### src/rtl/rx_pkg.sv
// Shared definitions for the RX deserializer and the frame buffer RAM it feeds.
package rx_pkg;

    typedef enum logic {
        RX_IDLE = 1'b0,
        RX_RECV = 1'b1
    } rx_state_e;

    // Defaults shared with the RAM instantiation so both sides agree on geometry.
    localparam int RX_DATA_WIDTH = 8;
    localparam int RX_ADDR_WIDTH = 2;

endpackage

### src/rtl/rx_deser_writer_if.sv
// Serial input, consumer read address and RAM write port of the RX deserializer.
interface rx_deser_writer_if #(
    parameter int DATA_WIDTH = rx_pkg::RX_DATA_WIDTH,
    parameter int ADDR_WIDTH = rx_pkg::RX_ADDR_WIDTH
);

    logic                  rx_bit;
    logic                  rx_valid;
    logic                  rx_start;
    logic [ADDR_WIDTH-1:0] rd_addr;
    logic [DATA_WIDTH-1:0] ram_data;
    logic [ADDR_WIDTH-1:0] ram_addr;
    logic                  ram_we;
    logic                  busy;
    logic                  frame_done;
    logic                  frame_err;

    // Deserializer side: consumes the bit stream, drives the RAM port.
    modport slave (
        input  rx_bit, rx_valid, rx_start, rd_addr,
        output ram_data, ram_addr, ram_we, busy, frame_done, frame_err
    );

    // Producer/consumer side: supplies bits and the read address, observes status.
    modport master (
        output rx_bit, rx_valid, rx_start, rd_addr,
        input  ram_data, ram_addr, ram_we, busy, frame_done, frame_err
    );

endinterface

### src/rtl/rx_shift_reg.sv
// Serial-in word assembler. next_word is the value the register takes on the
// coming edge, so a word can be written out on the edge its last bit arrives.
module rx_shift_reg #(
    parameter int DATA_WIDTH = 8,
    parameter bit MSB_FIRST  = 1'b1
) (
    input  logic                  clk,
    input  logic                  rst,
    input  logic                  load,
    input  logic                  shift,
    input  logic                  bit_in,
    output logic [DATA_WIDTH-1:0] next_word
);

    logic [DATA_WIDTH-1:0] word;

    // Load starts a fresh word with bit_in as its first bit; shift appends bit_in.
    always_comb begin
        next_word = word;
        if (load) begin
            next_word = '0;
            if (MSB_FIRST) next_word[0] = bit_in;
            else           next_word[DATA_WIDTH-1] = bit_in;
        end else if (shift) begin
            if (MSB_FIRST) begin
                next_word    = word << 1;
                next_word[0] = bit_in;
            end else begin
                next_word               = word >> 1;
                next_word[DATA_WIDTH-1] = bit_in;
            end
        end
    end

    // Shift register storage.
    always_ff @(posedge clk) begin
        if (rst) word <= '0;
        else     word <= next_word;
    end

endmodule

### src/rtl/rx_deser_writer.sv
// Deserializes a framed bit stream into words and writes one frame of
// 2**ADDR_WIDTH words into the RX buffer RAM, then yields the address port
// to the consumer.
module rx_deser_writer
    import rx_pkg::*;
#(
    parameter int DATA_WIDTH = RX_DATA_WIDTH,
    parameter int ADDR_WIDTH = RX_ADDR_WIDTH,
    parameter bit MSB_FIRST  = 1'b1
) (
    input  logic           clk,
    input  logic           rst,
    rx_deser_writer_if.slave bus
);

    localparam int              CNT_W    = (DATA_WIDTH > 1) ? $clog2(DATA_WIDTH) : 1;
    localparam logic [CNT_W-1:0] LAST_BIT = CNT_W'(DATA_WIDTH - 1);

    rx_state_e             state, state_next;
    logic [CNT_W-1:0]      bit_cnt, bit_cnt_next, cnt_eff;
    logic [ADDR_WIDTH-1:0] word_idx, word_idx_next, idx_eff;
    logic [DATA_WIDTH-1:0] shift_word;
    logic                  start, accept, word_done;

    // Write stage: registered RAM port and status pulses.
    logic [DATA_WIDTH-1:0] data_p1, data_next;
    logic [ADDR_WIDTH-1:0] addr_p1, addr_next;
    logic                  vld_p1, vld_next;
    logic                  done_p1, done_next;
    logic                  err_p1, err_next;

    // A start bit is only meaningful when qualified by rx_valid; in RECV every
    // valid bit is accepted, in IDLE only a start bit is.
    assign start  = bus.rx_valid && bus.rx_start;
    assign accept = bus.rx_valid && (start || (state == RX_RECV));

    rx_shift_reg #(
        .DATA_WIDTH (DATA_WIDTH),
        .MSB_FIRST  (MSB_FIRST)
    ) u_shift (
        .clk       (clk),
        .rst       (rst),
        .load      (start),
        .shift     (accept && !start),
        .bit_in    (bus.rx_bit),
        .next_word (shift_word)
    );

    // Next state, counters and write-stage values. A start bit (also an abort)
    // is handled as bit 0 of word 0 by zeroing the effective counters.
    always_comb begin
        cnt_eff       = start ? '0 : bit_cnt;
        idx_eff       = start ? '0 : word_idx;
        word_done     = accept && (cnt_eff == LAST_BIT);
        state_next    = state;
        bit_cnt_next  = bit_cnt;
        word_idx_next = word_idx;
        data_next     = data_p1;
        addr_next     = addr_p1;
        vld_next      = 1'b0;
        done_next     = 1'b0;
        err_next      = start && (state == RX_RECV);
        if (accept) begin
            state_next    = RX_RECV;
            bit_cnt_next  = cnt_eff + CNT_W'(1);
            word_idx_next = idx_eff;
            if (word_done) begin
                bit_cnt_next  = '0;
                word_idx_next = idx_eff + ADDR_WIDTH'(1);
                data_next     = shift_word;
                addr_next     = idx_eff;
                vld_next      = 1'b1;
                if (&idx_eff) begin
                    done_next  = 1'b1;
                    state_next = RX_IDLE;
                end
            end
        end
    end

    // State, counters and write-stage registers; reset wins over everything.
    always_ff @(posedge clk) begin
        if (rst) begin
            state    <= RX_IDLE;
            bit_cnt  <= '0;
            word_idx <= '0;
            data_p1  <= '0;
            addr_p1  <= '0;
            vld_p1   <= 1'b0;
            done_p1  <= 1'b0;
            err_p1   <= 1'b0;
        end else begin
            state    <= state_next;
            bit_cnt  <= bit_cnt_next;
            word_idx <= word_idx_next;
            data_p1  <= data_next;
            addr_p1  <= addr_next;
            vld_p1   <= vld_next;
            done_p1  <= done_next;
            err_p1   <= err_next;
        end
    end

    assign bus.ram_data   = data_p1;
    assign bus.ram_we     = vld_p1;
    assign bus.ram_addr   = vld_p1 ? addr_p1 : bus.rd_addr;
    assign bus.busy       = (state == RX_RECV);
    assign bus.frame_done = done_p1;
    assign bus.frame_err  = err_p1;

endmodule

### src/flat_wrapper.sv
// flat-port wrapper written by rule: the top's interface ports become plain ports
module rx_deser_writer_flat import rx_pkg::*;
#(
    parameter int DATA_WIDTH = RX_DATA_WIDTH,
    parameter int ADDR_WIDTH = RX_ADDR_WIDTH,
    parameter bit MSB_FIRST  = 1'b1
)
  (clk, rst, bus_rx_bit, bus_rx_valid, bus_rx_start, bus_rd_addr, bus_ram_data, bus_ram_addr, bus_ram_we, bus_busy, bus_frame_done, bus_frame_err);
  rx_deser_writer_if #(.DATA_WIDTH(DATA_WIDTH), .ADDR_WIDTH(ADDR_WIDTH)) bus_i ();
  input  logic clk;
  input  logic rst;
  input wire logic [$bits(bus_i.rx_bit)-1:0] bus_rx_bit;
  input wire logic [$bits(bus_i.rx_valid)-1:0] bus_rx_valid;
  input wire logic [$bits(bus_i.rx_start)-1:0] bus_rx_start;
  input wire logic [$bits(bus_i.rd_addr)-1:0] bus_rd_addr;
  output wire logic [$bits(bus_i.ram_data)-1:0] bus_ram_data;
  output wire logic [$bits(bus_i.ram_addr)-1:0] bus_ram_addr;
  output wire logic [$bits(bus_i.ram_we)-1:0] bus_ram_we;
  output wire logic [$bits(bus_i.busy)-1:0] bus_busy;
  output wire logic [$bits(bus_i.frame_done)-1:0] bus_frame_done;
  output wire logic [$bits(bus_i.frame_err)-1:0] bus_frame_err;
  assign bus_i.rx_bit = bus_rx_bit;
  assign bus_i.rx_valid = bus_rx_valid;
  assign bus_i.rx_start = bus_rx_start;
  assign bus_i.rd_addr = bus_rd_addr;
  assign bus_ram_data = bus_i.ram_data;
  assign bus_ram_addr = bus_i.ram_addr;
  assign bus_ram_we = bus_i.ram_we;
  assign bus_busy = bus_i.busy;
  assign bus_frame_done = bus_i.frame_done;
  assign bus_frame_err = bus_i.frame_err;
  rx_deser_writer #(.DATA_WIDTH(DATA_WIDTH), .ADDR_WIDTH(ADDR_WIDTH), .MSB_FIRST(MSB_FIRST)) u_core (.clk(clk), .rst(rst), .bus(bus_i));
endmodule
### config.mk
export PLATFORM = ihp-sg13g2
export DESIGN_NAME = rx_deser_writer_flat
export DESIGN_NICKNAME = d
export VERILOG_FILES = /design/src/rtl/rx_pkg.sv /design/src/rtl/rx_deser_writer_if.sv /design/src/rtl/rx_shift_reg.sv /design/src/rtl/rx_deser_writer.sv /design/src/flat_wrapper.sv
export SDC_FILE = /design/constraint.sdc
export NUM_CORES = 1
export LEC_CHECK = 0
export BUFFER_PORTS_ARGS = -buffer_cell sg13g2_buf_2
export CAP_MARGIN = 20
export CORE_MARGIN = 22
export CORE_UTILIZATION = 50
export DETAILED_ROUTE_END_ITERATION = 10
export HOLD_SLACK_MARGIN = 0.03
export PLACE_DENSITY = 0.84
export SYNTH_ARGS = -nofsm -noshare
export SYNTH_HDL_FRONTEND = slang
export SYNTH_SLANG_ARGS = --single-unit
### constraint.sdc
create_clock -name clk -period 1.06 [get_ports clk]
set_clock_uncertainty 0.2 [all_clocks]
set_input_delay 0.106 -clock clk [delete_from_list [all_inputs] [get_ports clk]]
set_output_delay 0.106 -clock clk [all_outputs]
set_load 0.05 [all_outputs]
==> impl_metrics.yaml, run 1 <==
critical_path:
  crit_fanout: 8
  slowest_delay_ns: 0.23
  critical-path-top-delay-family: "simple AND/OR/NAND/NOR gates"
  cp_data_required_time_ns: 0.95
  cp-end-kind: "flip-flop"
  crit_type: "reg -> reg"
  slowest_stage: "dfrbpq_2"
  cp_data_arrival_time_ns: 0.99
  crit_chain: "and2_2 -> nand3_1 -> buf_4 -> nand2_1 -> a21oi_2"
  critPathLaunchType: "flip-flop"
  path_buf_inv: 1
drt:
  wl_metal2_mm: 2.41
  wl_per_cell_um: 20.2
  drt_iter0_markers: 81
  routed_via_density: 5.31
  vias: 1120
  drt.antenna.violating_nets: 0
  wl_mm: 4.27
  dr.pass1.iters: 4
  wl_metal4_um: 172
  drc: 0
  dr_wl_metal3_mm: 1.69
placement:
  dp_hpwl_mm: 3.08
  dp_slack_ns: -0.0404
  gp_congestion: 0.502
  io_buffers: 20
synthesis:
  synth_top_area_cell: "dfrbpq_1"
  netlist_area_sq_um: 2340
  synth_comb_area_leader: "simple AND/OR/NAND/NOR gates"
  synth_compound_area_frac: 0.121
  synth_xor_xnor_area_share: 0.0124
  synth_top_area_share: 0.565
  ys_types: 26
  ys_ff_latch: 27
  synth_mux_area_frac: 0.0232
  seq_area_frac_synth: 0.565
  synthSimpleGateAreaFrac: 0.236
  synth_ff_type: "dfrbpq_1"
  syn_inst: 134
  syn_area_per_cell_sq_um: 17.5
  yosys_warnings: 1
  synth.area.top_cells: "dfrbpq_1 (56%), nand2b_1 (6.2%), o21ai_1 (4.3%)"
floorplanning:
  taps: 0
  start_util: 0.535
  die_w_um: 112
  io_pins: 21
  core_sq_um: 4380
  rows: 17
  dieArea_sq_um: 12600
  die_h_um: 112
clocking:
  htree_levels: 2
  clockRootBuffer: "buf_2"
  hold_buffers: 9
  cts_max_path_buffers: 2
  insertion_delay_ns: 0.21
  clk_pin_slew_ns: 0.09
  tritoncts: "built"
  numCtsBuffers: 5
  numClockSinks: 27
power:
  combPwrFrac: 0.069
  seqPwrFrac: 0.752
  power.internal_mw: 1.55
  peakVddDrop_uv: 2610
  leakage_nw: 98.9
  swShare: 0.153
  p_switching_mw: 0.280
  design_power_total_mw: 1.83
  pwr_density_cell_nw_per_um2: 590
  p_clk_frac: 0.178
cells_and_area:
  fillCellCount: 201
  area_delta_synth_final_pct: 32.1
  antenna_cells: 0
  nets: 217
  drive_gt1_frac: 0.209
hold_path:
  hp-class: "in -> reg"
timing:
  rsz0062_at_grt: "yes"
  clock.fmax_ghz: 0.903
  tightestPinTransition_ns: 0.188
  hold_violations: 2
  maxSlewViolCount: 0
  setup_ws_ns: -0.0471
  setup-violations-final: 13
  timing.final.crit_share: 1.04
  max_slew_margin: 0.925
  timing.final.crit_period_ns: 1.11
  holdWs_ns: -0.00729
  drv_fanout: 0
global_route:
  grt_overflow: 0
  grt_pass1_wl_mm: 6.62
  grt_max_degree: 9
  grt_use_total: 0.0491
  antenna_found_initial: 0
  grt_pass1_vias: 1112
run:
  max_cap_viol_count: 0
status:
  outcome: "finished, violations left"
  violations: "hold timing, setup timing"
-- cell usage after synthesis (2+ instances only) --
cell type / number
buf_1: 3
mux2_1: 3
and3_1: 2
buf_2: 3
nor3_1: 3
a22oi_1: 8
dfrbpq_1: 27
a21oi_1: 9
nor2b_1: 9
nand3_1: 2
nand2_1: 13
and2_1: 4
o21ai_1: 11
xnor2_1: 2
nand2b_1: 16
nor2_1: 9
-- final timing paths --
check	from	slack [ns]	to	depth (start not counted)
min	bus_rx_start	-0.007	u_core.bit_cnt[2]	4
max	u_core.bus.busy	-0.05	u_core.bus.ram_data[2]	5
min reg2reg	u_core.bus.ram_data[3]	0.10	u_core.bus.ram_data[3]	2
max reg2reg	u_core.bus.busy	-0.05	u_core.bus.ram_data[2]	5
-- repair_timing --
| action | 4_1_cts | 5_1_grt |
|---|---|---|
| endpoints found under the hold margin | 19 | 3 |
| pin swaps | 1 | 4 |
| endpoints found under the setup margin | 11 | 26 |
| resized for setup | 2 | 15 |
| setup buffers | 3 | 3 |
-- cell usage in the layout, fill, tap and decap left out, types with 3 or more instances in the layout --
cell type      count
a21oi_1            4
a21oi_2            5
a22oi_1            8
and2_2             3
buf_1             20
buf_2             24
buf_4              3
dfrbpq_1          25
dlygate4sd3_1      9
mux2_1             3
nand2_1           12
nand2b_1          16
nor2_1             7
nor2b_1            9
nor3_1             3
o21ai_1           11
tiehi             27
-- worst register-to-register path, stage by stage (launching register included) --
cell and delay, ns:
dfrbpq_2 0.23, and2_2 0.12, nand3_1 0.18, buf_4 0.15, nand2_1 0.05, a21oi_2 0.05
-- flip-flops by register name, summed over array words and instances (netlist names) --
name                   count
u_core.bus.frame_done      1
u_core.word_idx            2
u_core.bus.frame_err       1
u_core.addr_p1             2
u_core.bit_cnt             3
u_core.bus.busy            1
u_core.bus.ram_we          1
u_core.u_shift.word        8
u_core.bus.ram_data        8
-- routing by layer --
layer | vias to the layer above | global-route usage | share of wire
Metal5 | - | 0 | 0
Metal4 | 0 | 0 | 0.040
Metal3 | 32 | 0.0663 | 0.40
Metal2 | 487 | 0.140 | 0.56
Metal1 | 601 | - | -
-- power groups by stage --
stage	Combinational [mW]	Clock [mW]	Sequential, mW
6_report	0.126	0.326	1.38
5_1_grt	0.137	0.376	1.37
4_1_cts	0.114	0.334	1.37
3_5_place_dp	0.0940	0	1.41
3_3_place_gp	0.0924	0	1.41
2_1_floorplan	0.0587	0	1.41
-- through the flow --
stage                     utilization  TNS [ns]  cells  instance area [sq um]
final                           0.707    -0.384    211                   3100
after global routing            0.707     -1.40    211                   3100
after CTS                       0.686   -0.0118    208                   3000
after detailed placement        0.632   -0.0404    188                   2770
after global placement          0.632  -0.00914    188                   2770
after floorplan                     -    -0.193    160                   2530
-- cells by family (layout without fill, tap and decap cells) --
kind of cell / after synthesis / in the layout
muxes: 3 / 3
other: 1 / 27
AOI/OAI and AO/OA: 29 / 29
buffers and inverters: 9 / 60
DFF: 27 / 27
xor gates and xnor gates: 2 / 2
and+or+nand+nor: 63 / 63
-- cell type report --
class | count | area, sq um | area share
clock buffer | 7 | 59.9 | 0.0193
clock inverter | 1 | 5.44 | 0.00176
inverter | 1 | 5.44 | 0.00176
multi-input combinational | 97 | 962 | 0.311
sequential | 27 | 1330 | 0.428
tie | 27 | 196 | 0.0633
timing repair buffer | 51 | 541 | 0.175
(Power assumes the default switching activity.)
==> inputs of run 2 (changes only) <==
Settings changed: SETUP_SLACK_MARGIN from default to 0.1.
==> run 2 against run 1 <==
  * The run ends with setup timing unresolved
  * Maximum frequency decreased by 0.40%
  * First-iteration DRC count rose by 17%
  * Via count is 5.5% higher
  * Global-route usage is essentially flat
  * Register-to-register slack is essentially flat
  * Largest power group unchanged
==> impl_metrics.yaml, run 2 (synthesis results as in run 1) <==
cells_and_area:
  nets: 222
  fillCellCount: 181
  drive_gt1_frac: 0.264
  antenna_cells: 0
  regArea_sq_um: 1330
  multiInputGateArea_sq_um: 996
  layout_common_cells: "tiehi (27), buf_2 (26), dfrbpq_1 (25), buf_1 (23), nand2b_1 (16)"
  layout_commonest_cell: "tiehi"
  area_delta_synth_final_pct: 37.3
global_route:
  grt_overflow: 0
  grt_pass1_vias: 1155
  grt_use_total: 0.0486
  antenna_found_initial: 0
  grt_pass1_wl_mm: 6.72
  grt_max_degree: 9
drt:
  vias: 1182
  wl_metal2_mm: 2.55
  dr.pass1.iters: 4
  dr_wl_metal3_mm: 1.83
  wl_per_cell_um: 21.1
  routed_via_density: 5.47
  drt_iter0_markers: 95
  wl_metal4_um: 165
  drt.antenna.violating_nets: 0
  wl_mm: 4.55
  drc: 0
power:
  p_switching_mw: 0.281
  power.internal_mw: 1.55
  combPwrFrac: 0.075
  seqPwrFrac: 0.749
  swShare: 0.153
  pwr_density_cell_nw_per_um2: 571
  design_power_total_mw: 1.84
  p_clk_frac: 0.176
  leakage_nw: 96.9
  peakVddDrop_uv: 8020
placement:
  dp_slack_ns: -0.00974
  gp_congestion: 0.500
  dp_hpwl_mm: 3.08
  io_buffers: 20
timing:
  timing.final.crit_share: 1.05
  fin_tns_setup_ns: -0.240
  holdWs_ns: 0.00347
  drv_fanout: 0
  tightestPinTransition_ns: 0.148
  rsz0062_at_grt: "yes"
  max_slew_margin: 0.941
  clock.fmax_ghz: 0.900
  hold_violations: 0
  setup_ws_ns: -0.0514
  maxSlewViolCount: 0
  timing.final.crit_period_ns: 1.11
  setup-violations-final: 9
clocking:
  cts_max_path_buffers: 2
  clk_pin_slew_ns: 0.08
  insertion_delay_ns: 0.20
  htree_levels: 2
  numCtsBuffers: 5
  tritoncts: "built"
  numClockSinks: 27
  clockRootBuffer: "buf_2"
critical_path:
  critPathLaunchType: "flip-flop"
  crit_type: "reg -> reg"
  cp_data_arrival_time_ns: 1.00
  crit_fanout: 7
  slowest_delay_ns: 0.23
  critical-path-top-delay-family: "simple AND/OR/NAND/NOR gates"
  path_buf_inv: 1
  crit_chain: "and2_2 -> buf_1 -> a22oi_1 -> o21ai_1 -> nor2b_1"
  slowest_stage: "dfrbpq_2"
  cp_data_required_time_ns: 0.94
  cp-end-kind: "flip-flop"
floorplanning:
  start_util: 0.535
  core_sq_um: 4380
  die_w_um: 112
  io_pins: 21
  taps: 0
  die_h_um: 112
  dieArea_sq_um: 12600
  rows: 17
status:
  outcome: "finished, violations left"
  violations: "setup timing"
hold_path:
  hp-class: "in -> reg"
run:
  max_cap_viol_count: 0
[run 2: final cells by class]
| cell class | count | share of cell area |
|---|---|---|
| multi-input cells | 97 | 0.310 |
| flip-flops and latches | 27 | 0.413 |
| inverters | 1 | 0.00339 |
| tie cells | 27 | 0.0609 |
| repair buffers | 56 | 0.193 |
| clock inverters | 1 | 0.00169 |
| clock buffers | 7 | 0.0186 |
[run 2: power by group through the flow]
stage | registers, mW | logic (mW) | clock network, mW
after floorplan | 1.41 | 0.0587 | 0
after global placement | 1.41 | 0.0918 | 0
after detailed placement | 1.41 | 0.0937 | 0
after CTS | 1.37 | 0.112 | 0.330
after global routing | 1.37 | 0.149 | 0.368
final | 1.38 | 0.137 | 0.323
[run 2: timing repair]
| action | 4_1_cts | 5_1_grt |
|---|---|---|
| hold endpoints to repair | 24 | 11 |
| resized for setup | 12 | 28 |
| pin swaps | 15 | 14 |
| hold buffers | 4 | 3 |
| endpoints found under the setup margin | 23 | 29 |
| setup buffers | 6 | 7 |
[run 2: routing by layer]
| layer | up-vias | share of wire | GRT usage |
|---|---|---|---|
| Metal5 | - | 0.0035 | 0 |
| Metal4 | 2 | 0.036 | 0 |
| Metal3 | 40 | 0.40 | 0.0721 |
| Metal2 | 529 | 0.56 | 0.130 |
| Metal1 | 611 | - | - |
[run 2: worst paths after layout]
kind | endpoint | slack, ns | startpoint | depth (start not counted)
setup / recovery | u_core.u_shift.word[4] | -0.05 | u_core.bus.busy | 5
hold / removal | u_core.bus.busy | 0.003 | bus_rx_start | 3
setup reg to reg | u_core.u_shift.word[4] | -0.05 | u_core.bus.busy | 5
hold reg to reg | u_core.bus.ram_data[3] | 0.12 | u_core.bus.ram_data[3] | 2
[run 2: worst register-to-register path, stage delays in order (launching register included)]
cell and delay (ns):
dfrbpq_2 0.23, and2_2 0.15, buf_1 0.10, a22oi_1 0.09
o21ai_1 0.12, nor2b_1 0.11
[run 2: metrics by stage]
step,cell area [sq um],std cells,util
floorplan,2530,160,-
global placement,2770,189,0.632
detailed placement,2770,189,0.632
CTS,2990,207,0.682
global route,3220,216,0.734
finish,3220,216,0.734
